==> config.mk <==
export PLATFORM = ihp-sg13g2
export DESIGN_NAME = csr_mtrap
export DESIGN_NICKNAME = d
export VERILOG_FILES = /design/src/rtl/csr_mtrap.sv
export SDC_FILE = /design/constraint.sdc
export NUM_CORES = 1
export LEC_CHECK = 0
export BUFFER_PORTS_ARGS = -buffer_cell sg13g2_buf_2
export CAP_MARGIN = 10
export CORE_ASPECT_RATIO = 1.5
export CORE_MARGIN = 25
export CORE_UTILIZATION = 35
export CTS_BUF_LIST = sg13g2_buf_4 sg13g2_buf_8
export CTS_CLUSTER_DIAMETER = 200
export DETAILED_ROUTE_END_ITERATION = 16
export PLACE_DENSITY_LB_ADDON = 0.05
export SLEW_MARGIN = 25
export SYNTH_ARGS = -nofsm -noshare
export SYNTH_HDL_FRONTEND = slang
export SYNTH_SLANG_ARGS = --single-unit
==> constraint.sdc <==
create_clock -name clk -period 2.2 [get_ports clk]
set_clock_uncertainty 0.05 [all_clocks]
set_input_delay 0.22 -clock clk [delete_from_list [all_inputs] [get_ports clk]]
set_output_delay 0.22 -clock clk [all_outputs]
set_load 0.02 [all_outputs]
==> src/rtl/csr_mtrap.sv <==
// Machine-mode trap CSR block: M-mode CSR file, interrupt arbitration, trap entry and MRET.
// Reads are combinational; all architectural state updates on the rising clock edge.
module csr_mtrap #(
  parameter int unsigned XLEN        = 64,
  parameter int unsigned NUM_LIRQ    = 4,
  parameter bit          VECTORED_EN = 1'b1
) (
  input  logic                clk,
  input  logic                rst,
  input  logic [XLEN-1:0]     pc_i,
  input  logic                pc_valid_i,
  input  logic                csr_rd_en,
  input  logic                csr_wr_en,
  input  logic [11:0]         csr_idx,
  input  logic [XLEN-1:0]     wbck_csr_data,
  output logic [XLEN-1:0]     read_csr_data,
  output logic                csr_illegal,
  input  logic                excp_ena,
  input  logic [4:0]          excp_cause,
  input  logic [XLEN-1:0]     excp_tval,
  input  logic                cmt_mret_ena,
  input  logic                instret_ena,
  input  logic                ex_stall,
  input  logic                msip_i,
  input  logic                mtip_i,
  input  logic                meip_i,
  input  logic [NUM_LIRQ-1:0] lirq_i,
  output logic                trap_ena,
  output logic [XLEN-1:0]     trap_pc,
  output logic [XLEN-1:0]     mret_pc
);

  localparam logic [11:0] CSR_MSTATUS  = 12'h300;
  localparam logic [11:0] CSR_MIE      = 12'h304;
  localparam logic [11:0] CSR_MTVEC    = 12'h305;
  localparam logic [11:0] CSR_MCNTINH  = 12'h320;
  localparam logic [11:0] CSR_MSCRATCH = 12'h340;
  localparam logic [11:0] CSR_MEPC     = 12'h341;
  localparam logic [11:0] CSR_MCAUSE   = 12'h342;
  localparam logic [11:0] CSR_MTVAL    = 12'h343;
  localparam logic [11:0] CSR_MIP      = 12'h344;
  localparam logic [11:0] CSR_MCYCLE   = 12'hB00;
  localparam logic [11:0] CSR_MINSTRET = 12'hB02;

  localparam logic [XLEN-1:0] MIE_MASK =
    XLEN'(32'h0000_0888) | (XLEN'((33'd1 << NUM_LIRQ) - 33'd1) << 16);

  logic                mst_mie_q, mst_mie_d, mst_mpie_q, mst_mpie_d;
  logic [1:0]          mst_mpp_q, mst_mpp_d, mst_fs_q, mst_fs_d;
  logic [XLEN-1:0]     mie_q, mie_d;
  logic [XLEN-3:0]     mtvec_base_q, mtvec_base_d;
  logic                mtvec_mode_q, mtvec_mode_d;
  logic                cy_inh_q, cy_inh_d, ir_inh_q, ir_inh_d;
  logic [XLEN-1:0]     mscratch_q, mscratch_d, mepc_q, mepc_d;
  logic [XLEN-1:0]     mcause_q, mcause_d, mtval_q, mtval_d;
  logic                msip_q, msip_d, mtip_q, mtip_d, meip_q, meip_d;
  logic [NUM_LIRQ-1:0] lirq_q, lirq_d;
  logic [XLEN-1:0]     mcycle_q, mcycle_d, minstret_q, minstret_d;

  logic [XLEN-1:0]     mip_val, mstatus_val, pending, rd_val, trap_base;
  logic [4:0]          irq_cause, trap_cause;
  logic                irq_take, excp_take, trap_take, mret_take, wr_fire, impl;

  // Composite CSR views and interrupt arbitration (later assignments win = higher priority)
  always_comb begin
    mip_val                  = '0;
    mip_val[3]               = msip_q;
    mip_val[7]               = mtip_q;
    mip_val[11]              = meip_q;
    mip_val[16 +: NUM_LIRQ]  = lirq_q;
    mstatus_val              = '0;
    mstatus_val[3]           = mst_mie_q;
    mstatus_val[7]           = mst_mpie_q;
    mstatus_val[12:11]       = mst_mpp_q;
    mstatus_val[14:13]       = mst_fs_q;
    mstatus_val[XLEN-1]      = (mst_fs_q == 2'b11);
    pending                  = mip_val & mie_q;
    irq_cause                = '0;
    for (int unsigned i = 0; i < NUM_LIRQ; i++) begin
      if (pending[16+i]) irq_cause = 5'(16 + i);
    end
    if (pending[7])  irq_cause = 5'd7;
    if (pending[3])  irq_cause = 5'd3;
    if (pending[11]) irq_cause = 5'd11;
  end

  assign excp_take  = excp_ena & ~ex_stall;
  assign irq_take   = mst_mie_q & (|pending) & pc_valid_i & ~ex_stall;
  assign trap_take  = excp_take | irq_take;
  assign mret_take  = cmt_mret_ena & ~ex_stall & ~trap_take;
  assign wr_fire    = csr_wr_en & ~ex_stall;
  assign trap_cause = excp_take ? excp_cause : irq_cause;
  assign trap_base  = {mtvec_base_q, 2'b00};

  assign trap_ena = trap_take;
  assign trap_pc  = (mtvec_mode_q && !excp_take) ? trap_base + XLEN'({trap_cause, 2'b00})
                                                 : trap_base;
  assign mret_pc  = mepc_q;

  // Combinational read mux; unknown indices flag csr_illegal
  always_comb begin
    rd_val = '0;
    impl   = 1'b1;
    case (csr_idx)
      CSR_MSTATUS:  rd_val = mstatus_val;
      CSR_MIE:      rd_val = mie_q;
      CSR_MTVEC:    rd_val = {mtvec_base_q, 1'b0, mtvec_mode_q};
      CSR_MCNTINH:  begin rd_val[0] = cy_inh_q; rd_val[2] = ir_inh_q; end
      CSR_MSCRATCH: rd_val = mscratch_q;
      CSR_MEPC:     rd_val = mepc_q;
      CSR_MCAUSE:   rd_val = mcause_q;
      CSR_MTVAL:    rd_val = mtval_q;
      CSR_MIP:      rd_val = mip_val;
      CSR_MCYCLE:   rd_val = mcycle_q;
      CSR_MINSTRET: rd_val = minstret_q;
      default:      impl = 1'b0;
    endcase
  end

  assign read_csr_data = csr_rd_en ? rd_val : '0;
  assign csr_illegal   = (csr_rd_en | csr_wr_en) & ~impl;

  // Next state: counters, then CSR write, then trap/MRET overriding the trap-owned fields
  always_comb begin
    mst_mie_d    = mst_mie_q;
    mst_mpie_d   = mst_mpie_q;
    mst_mpp_d    = mst_mpp_q;
    mst_fs_d     = mst_fs_q;
    mie_d        = mie_q;
    mtvec_base_d = mtvec_base_q;
    mtvec_mode_d = mtvec_mode_q;
    cy_inh_d     = cy_inh_q;
    ir_inh_d     = ir_inh_q;
    mscratch_d   = mscratch_q;
    mepc_d       = mepc_q;
    mcause_d     = mcause_q;
    mtval_d      = mtval_q;
    msip_d       = msip_q;
    mtip_d       = mtip_i;
    meip_d       = meip_i;
    lirq_d       = lirq_i;
    mcycle_d     = cy_inh_q ? mcycle_q : mcycle_q + XLEN'(1);
    minstret_d   = (instret_ena && !ex_stall && !ir_inh_q) ? minstret_q + XLEN'(1) : minstret_q;
    if (wr_fire) begin
      case (csr_idx)
        CSR_MSTATUS: begin
          mst_mie_d  = wbck_csr_data[3];
          mst_mpie_d = wbck_csr_data[7];
          mst_mpp_d  = (wbck_csr_data[12:11] == 2'b11) ? 2'b11 : 2'b00;
          mst_fs_d   = wbck_csr_data[14:13];
        end
        CSR_MIE:      mie_d = wbck_csr_data & MIE_MASK;
        CSR_MTVEC: begin
          mtvec_base_d = wbck_csr_data[XLEN-1:2];
          mtvec_mode_d = VECTORED_EN && (wbck_csr_data[1:0] == 2'b01);
        end
        CSR_MCNTINH: begin
          cy_inh_d = wbck_csr_data[0];
          ir_inh_d = wbck_csr_data[2];
        end
        CSR_MSCRATCH: mscratch_d = wbck_csr_data;
        CSR_MEPC:     mepc_d     = wbck_csr_data & ~XLEN'(3);
        CSR_MCAUSE:   mcause_d   = wbck_csr_data;
        CSR_MTVAL:    mtval_d    = wbck_csr_data;
        CSR_MIP:      msip_d     = wbck_csr_data[3];
        CSR_MCYCLE:   mcycle_d   = wbck_csr_data;
        CSR_MINSTRET: minstret_d = wbck_csr_data;
        default: ;
      endcase
    end
    if (msip_i) msip_d = 1'b1;
    if (trap_take) begin
      mepc_d          = pc_i & ~XLEN'(3);
      mcause_d        = '0;
      mcause_d[XLEN-1] = ~excp_take;
      mcause_d[4:0]   = trap_cause;
      mtval_d         = excp_take ? excp_tval : '0;
      mst_mpie_d      = mst_mie_q;
      mst_mie_d       = 1'b0;
      mst_mpp_d       = 2'b11;
    end else if (mret_take) begin
      mst_mie_d  = mst_mpie_q;
      mst_mpie_d = 1'b1;
      mst_mpp_d  = 2'b00;
    end
  end

  always_ff @(posedge clk) begin
    if (rst) begin
      mst_mie_q    <= 1'b0;
      mst_mpie_q   <= 1'b0;
      mst_mpp_q    <= 2'b00;
      mst_fs_q     <= 2'b00;
      mie_q        <= '0;
      mtvec_base_q <= '0;
      mtvec_mode_q <= 1'b0;
      cy_inh_q     <= 1'b0;
      ir_inh_q     <= 1'b0;
      mscratch_q   <= '0;
      mepc_q       <= '0;
      mcause_q     <= '0;
      mtval_q      <= '0;
      msip_q       <= 1'b0;
      mtip_q       <= 1'b0;
      meip_q       <= 1'b0;
      lirq_q       <= '0;
      mcycle_q     <= '0;
      minstret_q   <= '0;
    end else begin
      mst_mie_q    <= mst_mie_d;
      mst_mpie_q   <= mst_mpie_d;
      mst_mpp_q    <= mst_mpp_d;
      mst_fs_q     <= mst_fs_d;
      mie_q        <= mie_d;
      mtvec_base_q <= mtvec_base_d;
      mtvec_mode_q <= mtvec_mode_d;
      cy_inh_q     <= cy_inh_d;
      ir_inh_q     <= ir_inh_d;
      mscratch_q   <= mscratch_d;
      mepc_q       <= mepc_d;
      mcause_q     <= mcause_d;
      mtval_q      <= mtval_d;
      msip_q       <= msip_d;
      mtip_q       <= mtip_d;
      meip_q       <= meip_d;
      lirq_q       <= lirq_d;
      mcycle_q     <= mcycle_d;
      minstret_q   <= minstret_d;
    end
  end

endmodule

Word-level counts from Yosys, hierarchy flattened
Cells that the tools add are included.
{"block": "word_totals", "elab_cells": 129, "register_bits": 467, "inputBits": 225}
{"block": "op_classes", "n_bitwise": 15, "n_eq_ne": 14, "mux": 46, "n_reduce_logical": 31, "addsub": 3}
{"operator": "two-way mux 64 bit", "count": 18}
{"operator": "case mux 61 bit (10 select lines)", "count": 1}
{"operator": "adder 64 x 1 -> 64 bit (second input constant)", "count": 2}
{"operator": "== test 12 x 10 -> 1 bit (second input constant)", "count": 9}
{"operator": "adder 64 x 7 -> 64 bit", "count": 1}
{"operator": "OR reduction 64 bit", "count": 1}
{"operator": "two-way mux 5 bit", "count": 8}
{"operator": "== test 12 bit (second input constant)", "count": 2}
{"operator": "AND reduction 2 bit", "count": 12}
{"operator": "AND 20 bit", "count": 1}
{"operator": "nonzero test 2 bit", "count": 8}
{"operator": "two-way mux 1 bit", "count": 11}
{"operator": "OR reduction 11 bit", "count": 1}
{"operator": "two-way mux 2 bit", "count": 5}
{"operator": "AND 1 bit", "count": 8}
{"operator": "case mux 1 bit (8 select lines)", "count": 1}
{"operator": "case mux 1 bit (7 select lines)", "count": 1}
{"operator": "nonzero test 3 bit", "count": 2}
{"operator": "case mux 1 bit (5 select lines)", "count": 1}
{"operator": "== test 2 bit (second input constant)", "count": 2}
{"operator": "NOT 1 bit", "count": 4}
{"operator": "logical AND 1 bit", "count": 3}
{"operator": "logical NOT 1 bit", "count": 3}
{"operator": "== test 2 x 1 -> 1 bit (second input constant)", "count": 1}
{"operator": "2 further kinds", "count": 3}

Logic depth before layout (Yosys ltp)
Gate-level depths: netlist of the first run.
{"block": "logic_depth", "depth_word": 11, "depth_mapped": 15, "depth_no_buf": 8}

Worst setup path after synthesis of the first run
No wires, ideal clock.
{"block": "synth_path", "path_kind": "register to output", "from": "register mtvec_base_q[14]", "to": "output trap_pc[51]", "arrival_time_ps": 1756, "path_stages_with_launch": 16, "path_slack_ps": 174, "required_ps": 1930, "path_cell_list": "dfrbpq_1 -> buf_2 -> nand3_1 -> or2_1 -> buf_2 -> or2_1 -> buf_4 -> or4_1 -> buf_2 -> nor4_1 -> a22oi_1 -> buf_2 -> buf_8 -> buf_8 -> nor3_2 -> xor2_1"}
{"block": "synth_between", "elab_chain_cells": 2}
{"item": "start, declared", "line_no": "51", "text": "logic [XLEN-3:0] mtvec_base_q, mtvec_base_d;"}
{"item": "start signal, assigned", "line_no": "215", "text": "mtvec_base_q <= mtvec_base_d;"}
{"item": "adder 64 x 7 -> 64 bit", "line_no": "96", "text": "assign trap_pc = (mtvec_mode_q && !excp_take) ? trap_base + XLEN'({trap_cause, 2'b00})"}
{"item": "two-way mux 64 bit", "line_no": "96"}
{"item": "end, declared", "line_no": "29", "text": "output logic [XLEN-1:0] trap_pc,"}
No other way between the ends.

Worst setup path in the final report of the first run
{"block": "layout_path", "from": "register mie_q[11]", "to": "output trap_pc[20]"}
{"block": "layout_between", "elab_chain_cells": 5}
{"item": "start, declared", "line_no": "50", "text": "logic [XLEN-1:0] mie_q, mie_d;"}
{"item": "start signal, assigned", "line_no": "214", "text": "mie_q <= mie_d;"}
{"item": "AND 20 bit", "line_no": "77", "text": "pending = mip_val & mie_q;"}
{"item": "two-way mux 5 bit", "line_no": "84", "text": "if (pending[11]) irq_cause = 5'd11;"}
{"item": "two-way mux 5 bit", "line_no": "92", "text": "assign trap_cause = excp_take ? excp_cause : irq_cause;"}
{"item": "adder 64 x 7 -> 64 bit", "line_no": "96"}
{"item": "two-way mux 64 bit", "line_no": "96"}
No other way between the ends.

==> impl_results.md, run 1 <==
- Antenna Violating Nets Remaining: 0
- CORE AREA: 147000 um^2
- Final Hold Fails: 0
- Reg area: 22800 um^2
- Startpoint types: flip-flop
- First-pass GRT wire length: 233 mm
- Crit. End Element: primary output
- Top layer in use: Metal5
- Antenna violations before repair: 2
- Clock latency on the worst-skew pair: 390 ps
- Core Rows: 124
- CP max FO: 6
- DRT Pass-1 Iters: 5
- Antenna cell count: 0
- Metal3 wire length: 68.8 mm
- Max cap viols: 0
- P_leak: 5350 nW
- RSZ-0062 raised after global routing: yes
- Placement Cell Area: 60100 um^2
- Power Internal: 14.8 mW
- CP arrival: 2290 ps
- Outcome: complete, but fails checks
- Nets: 5027
- Worst R2R Setup Slack: 140 ps
- FMAX: 0.391 GHz
- CTS tree: built
- Final Max Tran Viols: 0
- R2r worst-path depth: 8
- Commonest non-fill, non-tap cell in the layout: nand2_1
- Slowest CP cell: a221oi_1
- Pwr per Cell Area: 270 nW/um^2
- DRC violations left: 0
- Worst Max-Slew Pin Slew: 452 ps
- Clock Power Share: 0.288
- Worst slew margin: 0.820
- CTS Sinks: 466
- DR vias/cell: 5.77
- Fin Hold WS: 56.8 ps
- Comb pwr share: 0.062
- Switching power total: 3.06 mW
- Sequential share of power: 0.651
- Total die area: 190000 um^2
- Starting Density: 0.353
- Share of cells above drive strength 1: 0.158
- I/O Buffers: 412
- Setup-failing EPs final: 60
- I/O pins: 419
- Setup WS pre-CTS: -112 ps
- Distinct cells, synth: 37
- Total power: 17.8 mW
- Number of global-route vias before repair: 28300
- Final wirelength: 164 mm
- Switch share: 0.172
- Cell area after synthesis: 51900 um^2
- Most frequent cells in the layout: nand2_1 (645), buf_2 (490), tiehi (466)
- Metal4 WL post-DR: 3.18 mm
- Multi-input logic area: 24800 um^2
- Remaining global-route overflow: 0
- CTS buffer count: 76
- Design area: 66200 um^2
- Setup tns final: -15780 ps
- Required @ worst endpoint: 1930 ps
- Largest net degree at the start of global routing: 17
- Crit-path max cell delay: 260 ps
- Die Ht: 522 um
- Die width: 364 um
- Max-fanout violation count: 1
- H-tree Lvls: 4
- DP HPWL: 132 mm
- Failing checks: fanout limit, setup timing
- Yosys warns: 1
- Layout filler cell count: 9219
- CP Buf/Inv Count: 3
- Final worst setup slack: -355 ps
- Max clock buf depth: 3
- CP cell instances: a22oi_1 > and4_1 > a21o_1 > a22oi_1 > a221oi_1 > o21ai_1 > buf_8 > buf_8 > nor4_2 > xor2_1 > buf_2
- Worst hold path class: input port to flip-flop
- All-layer global routing usage: 0.110
- Placer Congestion: 0.543
- CTS root buf: buf_8
- Peak supply drop: 11.3 mV
- Worst-path clk slew: 30 ps
- Mapped Cells: 3567
- Setup CP Type: flip-flop to primary output
- Syn avg cell area: 14.6 um^2
- Num tapcells: 0
- Tcrit/Tclk final: 1.16
- Crit path depth: 11
- Delay-heaviest family, CP: compound AO/OA/AOI/OAI gates
- Seq/Total Area, Yosys: 0.440
- Area grow syn2layout: 27.4%
- DR iter-0 viols: 1425
- Worst Hold Path Cells: 3
- Via count: 27700
- WL Metal2: 91.6 mm
- Period minus WS final: 2560 ps
- DR WL/cell: 34.1 um
- Flops & latches, synth: 466
==> worst register-to-register path: cells and delay by family, from the launching register on <==
| kind | cells | stage delay, ps |
|---|---|---|
| AND/OR/NAND/NOR | 6 | 1440 |
| XOR/XNOR | 1 | 120 |
| flip-flops | 1 | 250 |
| AO/OA/AOI/OAI | 1 | 70 |
==> power by group through the flow <==
stage / Clock, mW / Sequential, mW / Combinational [mW]
3_3_place_gp: 0 / 11.7 / 0.882
5_1_grt: 5.53 / 11.6 / 1.22
3_5_place_dp: 0 / 11.7 / 0.883
2_1_floorplan: 0 / 11.7 / 0.463
4_1_cts: 5.21 / 11.6 / 1.09
6_report: 5.13 / 11.6 / 1.10
==> stage by stage <==
step	instances	util
2_1_floorplan	4035	-
3_3_place_gp	4483	0.408
3_5_place_dp	4484	0.408
4_1_cts	4803	0.449
5_1_grt	4806	0.450
6_report	4806	0.450
==> sequential cells by signal (all words and copies together) (netlist names), 2 cells and up <==
name          count
mcycle_q         64
mret_pc          62
mcause_q         64
mtvec_base_q     62
lirq_q            4
minstret_q       64
mtval_q          64
mie_q             7
mst_fs_q          2
mscratch_q       64
==> routing by layer <==
layer,vias up,global-route usage
Metal4,8,0.00101
Metal2,12900,0.282
Metal3,430,0.167
Metal1,14400,-
Metal5,-,0.000269
==> Yosys cell counts, drive strengths merged <==
cell type | instances | share of area
mux2 | 142 | 0.050
or2 | 9 | 0.0016
inv | 127 | 0.013
xor2 | 81 | 0.023
and3 | 11 | 0.0027
a22oi | 149 | 0.031
nor3 | 162 | 0.029
nor4 | 38 | 0.010
nand4 | 103 | 0.022
xnor2 | 103 | 0.029
nand2b | 14 | 0.0024
and4 | 24 | 0.0067
dfrbpq | 466 | 0.44
and2 | 98 | 0.017
or4 | 11 | 0.0031
tiehi | 1 | 0.00014
tielo | 1 | 0.00014
buf | 497 | 0.077
nor2b | 20 | 0.0035
a21o | 3 | 0.00073
o21ai | 145 | 0.025
nor2 | 295 | 0.041
nand3 | 58 | 0.010
a21oi | 281 | 0.049
or3 | 2 | 0.00049
nand3b | 7 | 0.0017
nand2 | 649 | 0.091
a221oi | 70 | 0.020
==> final timing paths <==
check                                      start             end
worst max-delay path                   mie_q[11]     trap_pc[20]
worst min-delay path            wbck_csr_data[5]     mcause_q[5]
worst max register to register      mcycle_q[12]    mcycle_q[55]
worst min register to register    mscratch_q[35]  mscratch_q[35]
==> cell type report <==
cell class | instances | area share
tie cells | 470 | 0.0516
clock inverters | 1 | 0.000274
inverters | 127 | 0.0105
multi-input cells | 2475 | 0.374
flip-flops and latches | 466 | 0.345
clock buffers | 81 | 0.0289
repair buffers | 1186 | 0.189
==> kinds of logic after synthesis <==
kind of cell           Yosys count  share of synthesized area
buffers and inverters          624                     0.0902
AO/OA/AOI/OAI                  648                      0.126
XOR/XNOR                       184                     0.0514
multiplexers                   142                     0.0496
flip-flops                     466                      0.440
AND/OR/NAND/NOR               1501                      0.243
other                            2                   0.000280
==> what timing repair did <==
action / 4_1_cts / 5_1_grt
pin swaps: 56 / 28
endpoints found under the setup margin: 59 / 125
gates resized for setup: 84 / 29
endpoints found under the hold margin: 259 / 9
hold buffers: 180 / 6
setup buffers: 62 / 17
Note: power is estimated with default switching activity, not from simulation.
==> run 2, diff against run 1 <==
- clock period: 2.2 -> 2.1 ns (I/O delays scaled with it)
==> impl_results.md, run 2 (synthesis results as in run 1) <==
- Via count: 27500
- CTS Sinks: 466
- Max cap viols: 0
- CTS root buf: buf_8
- Remaining global-route overflow: 0
- FMAX: 0.402 GHz
- Number of global-route vias before repair: 28300
- Required @ worst endpoint: 1840 ps
- Worst R2R Setup Slack: 110 ps
- All-layer global routing usage: 0.110
- Crit-path max cell delay: 190 ps
- Setup tns final: -18910 ps
- Slowest CP cell: dfrbpq_2
- Most frequent cells in the layout: nand2_1 (645), buf_2 (491), tiehi (466)
- Failing checks: fanout limit, setup timing
- Commonest non-fill, non-tap cell in the layout: nand2_1
- DP HPWL: 133 mm
- Setup CP Type: flip-flop to primary output
- Crit. End Element: primary output
- DRC violations left: 0
- CP arrival: 2230 ps
- Antenna Violating Nets Remaining: 0
- RSZ-0062 raised after global routing: yes
- Min-delay src: wbck_csr_data[5]
- Metal4 WL post-DR: 4.93 mm
- Peak supply drop: 6.64 mV
- Final Max Tran Viols: 0
- RR Startpoint: msip_q
- Num tapcells: 0
- P_leak: 5330 nW
- Setup-failing EPs final: 61
- Placer Congestion: 0.544
- Design area: 66400 um^2
- Placement Cell Area: 60400 um^2
- Startpoint types: flip-flop
- CP cell instances: a22oi_1 > buf_1 > and4_1 > a21o_2 > a22oi_1 > a221oi_1 > buf_1 > a22oi_1 > buf_8 > buf_1 > nor4_2 > xor2_1 > buf_2
- Max clock buf depth: 3
- Nets: 5040
- Starting Density: 0.353
- Share of cells above drive strength 1: 0.158
- Clock latency on the worst-skew pair: 390 ps
- Metal3 wire length: 68.7 mm
- Antenna violations before repair: 0
- Area grow syn2layout: 27.8%
- WL Metal2: 90.2 mm
- Period minus WS final: 2490 ps
- Worst-path clk slew: 40 ps
- Tcrit/Tclk final: 1.18
- Layout filler cell count: 9292
- Max-fanout violation count: 2
- Core Rows: 124
- CTS buffer count: 76
- Worst slew margin: 0.864
- CP max FO: 8
- Crit. Startpoint: msip_q
- H-tree Lvls: 4
- Largest net degree at the start of global routing: 17
- DR iter-0 viols: 1429
- Setup WS pre-CTS: -139 ps
- Worst hold path class: input port to flip-flop
- DR WL/cell: 34.0 um
- Delay-heaviest family, CP: compound AO/OA/AOI/OAI gates
- CORE AREA: 147000 um^2
- I/O pins: 419
- Total die area: 190000 um^2
- Outcome: complete, but fails checks
- Final wirelength: 164 mm
- First-pass GRT wire length: 233 mm
- Pwr per Cell Area: 282 nW/um^2
- CTS tree: built
- Die Ht: 522 um
- Die width: 364 um
- DR vias/cell: 5.72
- Final worst setup slack: -388 ps
- Final Hold Fails: 0
- Cell total after placement: 4504
- Worst Max-Slew Pin Slew: 340 ps
- Final design utilization: 0.451
- Final Instance Count excl. Fillers: 4820
- DRT Pass-1 Iters: 5
- I/O Buffers: 412
- CP Buf/Inv Count: 5
[run 2: area by class of cell]
type	instances	area [um^2]	area share
Clock buffer	81	1910	0.0288
Multi-Input combinational cell	2475	24700	0.372
Tie cell	470	3410	0.0514
Clock inverter	1	18.1	0.000273
Antenna cell	1	5.44	0.0000820
Timing Repair Buffer	1199	12800	0.193
Inverter	127	697	0.0105
Sequential cell	466	22800	0.344
[run 2: final timing paths]
kind,to,cells past startpoint
worst max-delay path,trap_pc[63],13
worst min-delay path,mcause_q[5],3
worst min register to register,mscratch_q[31],2
worst max register to register,mtval_q[3],9
[run 2: worst reg2reg max path: stages, from the launching register on]
cell,delay (ps)
dfrbpq_2,190
a22oi_1,150
buf_1,110
nand4_1,110
o21ai_1,170
buf_2,250
buf_2,200
o21ai_1,70
a221oi_1,150
dlygate4sd3_1,410
[run 2: per-stage QoR]
| step | hold WS [ps] | power [mW] |
|---|---|---|
| after floorplan | 228 | 12.8 |
| after global placement | 236 | 13.2 |
| after global routing | 0.801 | 19.2 |
| after detailed placement | 240 | 13.2 |
| final | 58.7 | 18.7 |
| after CTS | 0.775 | 18.8 |
[run 2: repair_timing]
action,in CTS,in global routing
endpoints found under the hold margin,305,6
resized for setup,46,43
hold buffers,188,3
cloned,0,0
pin swaps,40,26
setup endpoints to repair,62,96
setup buffers,32,31
[run 2: metal layers]
layer | track usage | part of all wire
Metal2 | 0.279 | 0.55
Metal3 | 0.169 | 0.42
Metal4 | 0.00351 | 0.030
Metal5 | 0 | 0.00021
[run 2: power by group]
group	total (mW)	internal (mW)	switching (mW)
combinational	1.16	0.517	0.640
clock	5.38	2.85	2.53
sequential	12.2	12.1	0.0440
total	18.7	15.5	3.21
==> run 3, diff against run 2 <==
- RECOVER_POWER: unset -> 50
==> impl_results.md, run 3 (synthesis results as in run 1) <==
- Outcome: complete, but fails checks
- Failing checks: fanout limit, setup timing
- Area grow syn2layout: 27.1%
- Starting Density: 0.353
- Commonest non-fill, non-tap cell in the layout: nand2_1
- RSZ-0062 raised after global routing: yes
- Worst slew margin: 0.823
- DR iter-0 viols: 1392
- DR vias/cell: 5.72
- Max clock buf depth: 3
- Max-fanout violation count: 2
- CORE AREA: 147000 um^2
- Setup tns final: -24150 ps
- Most frequent cells in the layout: nand2_1 (645), buf_1 (501), tiehi (466)
- Antenna Violating Nets Remaining: 0
- CTS root buf: buf_8
- Total power: 18.7 mW
- Die Ht: 522 um
- P_leak: 5330 nW
- Worst Max-Slew Pin Slew: 445 ps
- Core Rows: 124
- Final design utilization: 0.449
- Nets: 5040
- Largest net degree at the start of global routing: 17
- Via count: 27500
- Final Max Tran Viols: 0
- Tcrit/Tclk final: 1.19
- DR WL/cell: 34.0 um
- Setup-failing EPs final: 135
- Clock latency on the worst-skew pair: 390 ps
- All-layer global routing usage: 0.110
- DRC violations left: 0
- FMAX: 0.400 GHz
- Startpoint types: flip-flop
- Worst hold path class: input port to flip-flop
- Placer Congestion: 0.544
- Final Hold Fails: 0
- Required @ worst endpoint: 1840 ps
- CTS buffer count: 76
- Pwr per Cell Area: 283 nW/um^2
- CP arrival: 2240 ps
- Layout filler cell count: 9349
- Max cap viols: 0
- Num tapcells: 0
- Antenna violations before repair: 0
- Share of cells above drive strength 1: 0.138
- Final wirelength: 164 mm
- Worst-path clk slew: 40 ps
- I/O pins: 419
- Total die area: 190000 um^2
- Peak supply drop: 5.90 mV
- Crit. End Element: primary output
- Setup CP Type: flip-flop to primary output
- First-pass GRT wire length: 233 mm
- Period minus WS final: 2500 ps
- CP max FO: 8
- DRT Pass-1 Iters: 5
- Final worst setup slack: -397 ps
- Die width: 364 um
- CTS tree: built
- I/O Buffers: 412
- DP HPWL: 133 mm
- Number of global-route vias before repair: 28300
- CTS Sinks: 466
- Remaining global-route overflow: 0
- H-tree Lvls: 4
-- run 3: changes by cell type in the layout (fill, tap and decap cells not counted) --
cell,delta
and2_1,+2
buf_8,-9
buf_2,-76
inv_1,+1
inv_4,-1
and2_2,-2
buf_4,-8
buf_1,+93
-- run 3: final cells by class --
type / instances / area [um^2] / share of cell area
diodes: 1 / 5.44 / 0.0000824
flip-flops and latches: 466 / 22800 / 0.346
inverters: 127 / 691 / 0.0105
clock inverters: 1 / 18.1 / 0.000275
clock buffers: 81 / 1910 / 0.0289
repair buffers: 1199 / 12400 / 0.188
tie cells: 470 / 3410 / 0.0517
multi-input cells: 2475 / 24700 / 0.374
-- run 3: critical path, stage by stage (launching register included) --
cell and delay, ps:
dfrbpq_2 190, a22oi_1 150, buf_1 110, and4_1 160, a21o_2 120, a22oi_1 70
a221oi_1 190, buf_1 130, a22oi_1 120, buf_8 140, buf_1 90, nor4_2 120
xor2_1 130, buf_2 110
-- run 3: per-layer routing --
metal   part of all wire  track usage  wire [um]  vias up
Metal1                 -            -          -    14400
Metal2              0.55        0.279      90200    12700
Metal3              0.42        0.169      68800      493
Metal4             0.030      0.00351       4860        4
Metal5          0.000085            0         14        -
-- run 3: power breakdown --
group | internal, mW | total [mW] | switching [mW]
sequential | 12.1 | 12.2 | 0.0434
combinational | 0.505 | 1.14 | 0.639
clock | 2.85 | 5.38 | 2.52
-- run 3: repair_timing --
item,in CTS,in global routing
setup buffers,32,31
pin swaps,40,26
resized for setup,46,43
hold buffers,188,3
endpoints found under the setup margin,62,96
hold endpoints to repair,305,6
-- run 3: stage by stage --
step / setup slack [ps] / cell area (um^2) / std cells / hold slack (ps)
after floorplan: 84.3 / 55300 / 4035 / 228
after global placement: -127 / 60400 / 4504 / 236
after detailed placement: -139 / 60400 / 4504 / 240
after CTS: -440 / 65900 / 4802 / 0.775
after global routing: -613 / 66000 / 4819 / 0.801
final: -397 / 66000 / 4820 / 56.2
-- run 3: worst paths after layout --
kind / start / to / slack (ps) / depth (start not counted)
setup / recovery: msip_q / trap_pc[63] / -400 / 13
hold / removal: wbck_csr_data[5] / mcause_q[5] / 60 / 3
setup reg to reg: msip_q / mtval_q[3] / -170 / 9
hold reg to reg: mscratch_q[31] / mscratch_q[31] / 250 / 2
